--- config.mk ---
export PLATFORM = asap7
export DESIGN_NAME = shift_add_mult_ctrl_flat
export DESIGN_NICKNAME = d
export VERILOG_FILES = /design/src/rtl/shift_add_mult_ctrl_if.sv /design/src/rtl/shift_add_mult_ctrl.sv /design/src/flat_wrapper.sv
export SDC_FILE = /design/constraint.sdc
export NUM_CORES = 1
export LEC_CHECK = 0
export BUFFER_PORTS_ARGS = -buffer_cell BUFx2_ASAP7_75t_R
export CAP_MARGIN = 15
export CELL_PAD_IN_SITES_DETAIL_PLACEMENT = 0
export CELL_PAD_IN_SITES_GLOBAL_PLACEMENT = 1
export CORE_AREA = 1 1 7.1 7.3
export CORNER = WC
export DETAILED_ROUTE_END_ITERATION = 7
export DIE_AREA = 0 0 8.1 8.3
export GPL_TIMING_DRIVEN = 0
export PLACE_DENSITY = 0.76
export SYNTH_ARGS = -nofsm -noshare
export SYNTH_HDL_FRONTEND = slang
export SYNTH_SLANG_ARGS = --single-unit
--- constraint.sdc ---
# times in ps, capacitances in fF
create_clock -name clk -period 490 [get_ports clk]
set_clock_uncertainty 15 [all_clocks]
set_input_delay 73.5 -clock clk [delete_from_list [all_inputs] [get_ports clk]]
set_output_delay 73.5 -clock clk [all_outputs]
set_load 1 [all_outputs]
--- src/rtl/shift_add_mult_ctrl_if.sv ---
// Request/result handshake bundle for the sequential shift-add multiplier.
// The slave modport is the multiplier side; the master modport is the requester/consumer side.
interface shift_add_mult_ctrl_if #(
    parameter int WIDTH = 4
);
    logic                 in_valid;
    logic                 in_ready;
    logic [WIDTH-1:0]     in_a;
    logic [WIDTH-1:0]     in_b;
    logic                 out_valid;
    logic                 out_ready;
    logic [2*WIDTH-1:0]   out_product;
    logic                 busy;

    modport slave (
        input  in_valid, in_a, in_b, out_ready,
        output in_ready, out_valid, out_product, busy
    );

    modport master (
        output in_valid, in_a, in_b, out_ready,
        input  in_ready, out_valid, out_product, busy
    );
endinterface

--- src/rtl/shift_add_mult_ctrl.sv ---
// Sequential unsigned multiplier: one WIDTH-bit ripple adder, built from 4-bit RCA cells,
// is reused across WIDTH shift-add iterations behind valid/ready request and result ports.

module sam_rca4 (
    input  logic [3:0] a,
    input  logic [3:0] b,
    input  logic       cin,
    output logic [3:0] sum,
    output logic       cout
);
    logic [4:0] c;

    always_comb begin
        c    = '0;
        sum  = '0;
        c[0] = cin;
        for (int i = 0; i < 4; i++) begin
            sum[i]   = a[i] ^ b[i] ^ c[i];
            c[i+1]   = (a[i] & b[i]) | (c[i] & (a[i] ^ b[i]));
        end
        cout = c[4];
    end
endmodule

module shift_add_mult_ctrl #(
    parameter int WIDTH = 4
) (
    input  logic                  clk,
    input  logic                  rst,
    shift_add_mult_ctrl_if.slave  bus
);
    localparam int NCELL = WIDTH / 4;
    localparam int CW    = $clog2(WIDTH) + 1;

    typedef enum logic [1:0] {S_IDLE, S_RUN, S_DONE} state_e;

    state_e           state_q, state_d;
    logic [WIDTH-1:0] m_q, m_d;
    logic [WIDTH-1:0] acc_q, acc_d;
    logic [WIDTH-1:0] q_q, q_d;
    logic [CW-1:0]    cnt_q, cnt_d;
    logic             in_ready_q, in_ready_d;
    logic             out_valid_q, out_valid_d;
    logic             busy_q, busy_d;

    // Shared adder: ACC + (Q[0] ? M : 0), carry chained through the 4-bit cells.
    logic [WIDTH-1:0] add_b;
    logic [WIDTH-1:0] sum;
    logic [NCELL:0]   carry;

    assign add_b    = q_q[0] ? m_q : '0;
    assign carry[0] = 1'b0;

    for (genvar g = 0; g < NCELL; g++) begin : g_cell
        sam_rca4 u_rca (
            .a    (acc_q[4*g +: 4]),
            .b    (add_b[4*g +: 4]),
            .cin  (carry[g]),
            .sum  (sum[4*g +: 4]),
            .cout (carry[g+1])
        );
    end

    always_comb begin
        state_d = state_q;
        m_d     = m_q;
        acc_d   = acc_q;
        q_d     = q_q;
        cnt_d   = cnt_q;
        unique case (state_q)
            S_IDLE: begin
                if (bus.in_valid) begin
                    m_d     = bus.in_a;
                    q_d     = bus.in_b;
                    acc_d   = '0;
                    cnt_d   = '0;
                    state_d = S_RUN;
                end
            end
            S_RUN: begin
                // Carry-out shifts into the ACC MSB, so no product bit is ever dropped.
                acc_d = {carry[NCELL], sum[WIDTH-1:1]};
                q_d   = {sum[0], q_q[WIDTH-1:1]};
                cnt_d = cnt_q + CW'(1);
                if (cnt_q == CW'(WIDTH - 1)) state_d = S_DONE;
            end
            S_DONE: begin
                if (bus.out_ready) state_d = S_IDLE;
            end
            default: state_d = S_IDLE;
        endcase

        in_ready_d  = (state_d == S_IDLE);
        out_valid_d = (state_d == S_DONE);
        busy_d      = (state_d != S_IDLE);
    end

    always_ff @(posedge clk or posedge rst) begin
        if (rst) begin
            state_q     <= S_IDLE;
            m_q         <= '0;
            acc_q       <= '0;
            q_q         <= '0;
            cnt_q       <= '0;
            in_ready_q  <= 1'b1;
            out_valid_q <= 1'b0;
            busy_q      <= 1'b0;
        end else begin
            state_q     <= state_d;
            m_q         <= m_d;
            acc_q       <= acc_d;
            q_q         <= q_d;
            cnt_q       <= cnt_d;
            in_ready_q  <= in_ready_d;
            out_valid_q <= out_valid_d;
            busy_q      <= busy_d;
        end
    end

    assign bus.in_ready    = in_ready_q;
    assign bus.out_valid   = out_valid_q;
    assign bus.busy        = busy_q;
    assign bus.out_product = out_valid_q ? {acc_q, q_q} : '0;

endmodule

--- src/flat_wrapper.sv ---
// flat-port wrapper written by rule: the top's interface ports become plain ports
module shift_add_mult_ctrl_flat 
#(
    parameter int WIDTH = 4
)
  (clk, rst, bus_in_valid, bus_in_a, bus_in_b, bus_out_ready, bus_in_ready, bus_out_valid, bus_out_product, bus_busy);
  shift_add_mult_ctrl_if #(.WIDTH(WIDTH)) bus_i ();
  input  logic clk;
  input  logic rst;
  input wire logic [$bits(bus_i.in_valid)-1:0] bus_in_valid;
  input wire logic [$bits(bus_i.in_a)-1:0] bus_in_a;
  input wire logic [$bits(bus_i.in_b)-1:0] bus_in_b;
  input wire logic [$bits(bus_i.out_ready)-1:0] bus_out_ready;
  output wire logic [$bits(bus_i.in_ready)-1:0] bus_in_ready;
  output wire logic [$bits(bus_i.out_valid)-1:0] bus_out_valid;
  output wire logic [$bits(bus_i.out_product)-1:0] bus_out_product;
  output wire logic [$bits(bus_i.busy)-1:0] bus_busy;
  assign bus_i.in_valid = bus_in_valid;
  assign bus_i.in_a = bus_in_a;
  assign bus_i.in_b = bus_in_b;
  assign bus_i.out_ready = bus_out_ready;
  assign bus_in_ready = bus_i.in_ready;
  assign bus_out_valid = bus_i.out_valid;
  assign bus_out_product = bus_i.out_product;
  assign bus_busy = bus_i.busy;
  shift_add_mult_ctrl #(.WIDTH(WIDTH)) u_core (.clk(clk), .rst(rst), .bus(bus_i));
endmodule
==> results.sh <==
export IMPL_status="completed"
export IMPL_diodes=0
export IMPL_crit_path_end_kind="flip-flop"
export IMPL_fmax_mhz=2117
export IMPL_synth_seq_cells=19
export IMPL_cp_common_cell="FAx1"
export IMPL_finalCritPeriodShare=0.9641
export IMPL_crit_fanout=5
export IMPL_syn_inst=106
export IMPL_synth_warnings=1
export IMPL_wl_m2_microns=111
export IMPL_hp_start="bus_in_a[0]"
export IMPL_area_growth_pct=28.95
export IMPL_crit_start="u_core.q_q[0]$_DFFE_PP0P_"
export IMPL_synth_top_area_cell="DFFASRHQNx1"
export IMPL_root_buffer="BUFx2"
export IMPL_fin_ws_ps=17.60
export IMPL_path_cells="BUFx6f > OR3x2 > FAx1 > INVx1 > FAx1 > FAx1 > OAI22x1"
export IMPL_required_ps=511
export IMPL_htreeDepth=1
export IMPL_ir_drop_v=0.003076
export IMPL_synth_flop_cell="DFFASRHQNx1"
export IMPL_grt_pass1_wl_microns=468
export IMPL_synthesis_area_sq_um=15.41
export IMPL_clock_sinks=19
export IMPL_async_flop_share=1.000
export IMPL_cts_buffer_depth=2
export IMPL_dpl_worst_slack_ps=9.478
export IMPL_grt_usage=0.05436
export IMPL_place_congestion=0.4649
export IMPL_drc=0
export IMPL_synth_top_cell_area_share=0.4674
export IMPL_grt_pass1_vias=1044
export IMPL_die_h_microns=8.300
export IMPL_routed_top_layer="M5"
export IMPL_nNetsFinal=172
export IMPL_synth_distinct_cells=27
export IMPL_start_util=0.4103
export IMPL_hpwl_microns=208.3
export IMPL_core_sq_um=37.56
export IMPL_wl_per_cell_microns=1.376
export IMPL_grt_max_degree=20
export IMPL_maxSlewHeadroom=0.1880
export IMPL_synth_area_leaders="DFFASRHQNx1, NOR2x1, OA21x2"
export IMPL_dr_wl_m3_microns=139
export IMPL_drtIter0Drc=47
export IMPL_start_kind="flip-flop"
export IMPL_ant_nets=0
export IMPL_layout_drive_gt1_share=0.3654
export IMPL_crit_type="flip-flop to flip-flop"
export IMPL_clk_latency_ps=67
export IMPL_p_leak_nw=184.4
export IMPL_synth_area_per_cell_sq_um=0.1454
export IMPL_worst_path_largest_cell_delay_ps=101
export IMPL_clkTransAtPathRegs_ps=49
export IMPL_finalMaxSlewViolations=0
export IMPL_r2r_start="u_core.q_q[0]$_DFFE_PP0P_"
export IMPL_num_rows=23
export IMPL_p_per_area_nw_per_um2=11710
export IMPL_yosysMostFrequentCell="DFFASRHQNx1"
export IMPL_tightest_slew_ps=259.8
export IMPL_hold_viol_final=0
export IMPL_cts_tree="built"
export IMPL_netlist_top_cells_count="DFFASRHQNx1, INVx1, NOR2x1"
export IMPL_pin_count=23
export IMPL_crit_slowest_cell="DFFASRHQNx1"
export IMPL_drv_cap=0
export IMPL_numPortBuffers=22
export IMPL_firstDrtPassIters=2
export IMPL_route_m4_wl_microns=16
export IMPL_finalSetupViolations=0
export IMPL_vias_per_cell=5.248
export IMPL_fin_hold_ws_ps=17.79
export IMPL_final_util=0.5291
export IMPL_dieWidth_microns=8.100
export IMPL_overflow=0
export IMPL_period_minus_slack_ps=472.4
export IMPL_dieArea_sq_um=67.23
export IMPL_cp_arrival_ps=493
export IMPL_vias=1060
export IMPL_cts_buffers=3
export IMPL_grt_setup_unrepaired="yes"
export IMPL_synth_seq_area_share=0.4674
export IMPL_totalWireLength_microns=278
export IMPL_hp_class="primary input to flip-flop"
## routing by layer
| layer | global-route usage | up-vias |
|---|---|---|
| M4 | 0.01707 | 13 |
| M2 | 0.1156 | 591 |
| M6 | 0 | 0 |
| M1 | - | 415 |
| M5 | 0.02037 | 0 |
| M7 | 0 | - |
| M3 | 0.1127 | 41 |
## repair_timing
item                                    in CTS  in global routing
hold buffers                                 0                  0
setup buffers                                0                  6
gates resized for setup                      0                  0
endpoints found under the setup margin       0                  1
## critical path, delay by kind of cell, from the launching register on
family	cells	cell delay, ps
buffers and inverters	2	68
flip-flops	1	101
adder cells (fa/ha/maj)	3	172
AO/OA/AOI/OAI	1	28
AND/OR/NAND/NOR	1	58
## final cells by class
class	count	area, sq um
Sequential cell	19	7.203
Buffer	8	0.9477
Clock buffer	4	0.2916
Timing Repair Buffer	28	2.041
Fill cell	194	17.69
Tie cell	19	0.8311
Multi-Input combinational cell	61	6.357
Tap cell	46	1.341
Inverter	17	0.8602
## state kept, by name (all words and copies together), names as in the netlist
| register | count |
|---|---|
| u_core.state_q | 1 |
| u_core.cnt_q | 3 |
| u_core.bus.in_ready | 1 |
| u_core.q_q | 4 |
| u_core.acc_q | 4 |
| u_core.m_q | 4 |
| u_core.bus.out_valid | 1 |
| u_core.bus.busy | 1 |
## report_power, final
part	switching, mW	internal, mW
clock	0.0107	0.00648
combinational	0.0631	0.0740
sequential	0.0161	0.0621
total	0.0899	0.143
## final timing paths
path	end	slack (ps)	cells past startpoint
max	u_core.acc_q[2]$_DFFE_PP0P_	18	7
min	u_core.m_q[0]$_DFFE_PP0P_	18	2
max reg2reg	u_core.acc_q[2]$_DFFE_PP0P_	18	7
min reg2reg	u_core.q_q[2]$_DFFE_PP0P_	77	1
max in group asynchronous	u_core.bus.in_ready$_DFF_PP1_	302	2
min in group asynchronous	u_core.acc_q[3]$_DFFE_PP0P_	50	2
## metrics by stage
| step | cells | TNS, ps | power (mW) | area [sq um] |
|---|---|---|---|---|
| after global routing | 202 | -2.753 | 0.2434 | 19.87 |
| after detailed placement | 192 | 0 | 0.2117 | 19.14 |
| after global placement | 192 | 0 | 0.2098 | 19.14 |
| final | 202 | 0 | 0.2327 | 19.87 |
| after floorplan | 124 | 0 | 0.1922 | 16.20 |
| after CTS | 196 | 0 | 0.2283 | 19.44 |
## cells by family (layout without fill, tap and decap cells)
kind of cell	after synthesis	in the layout	share of synthesized area
compound gates	25	25	0.1816
fa+ha+maj	3	3	0.03974
buf+inv	25	57	0.1173
flops	19	19	0.4674
other cells	1	19	0.002838
simple gates	33	33	0.1911
## cells in the final DEF, fill, tap and decap left out, types with 3 or more instances in the layout
| master | count |
|---|---|
| BUFx2 | 35 |
| DFFASRHQNx1 | 19 |
| TIEHIx1 | 19 |
| INVx1 | 15 |
| NOR2x1 | 11 |
| NAND2x1 | 7 |
| OA21x2 | 7 |
| OR3x1 | 5 |
| OAI21x1 | 4 |
| AO21x1 | 3 |
| OA211x2 | 3 |
| AOI21x1 | 3 |
| FAx1 | 3 |
(Power assumes the default switching activity.)
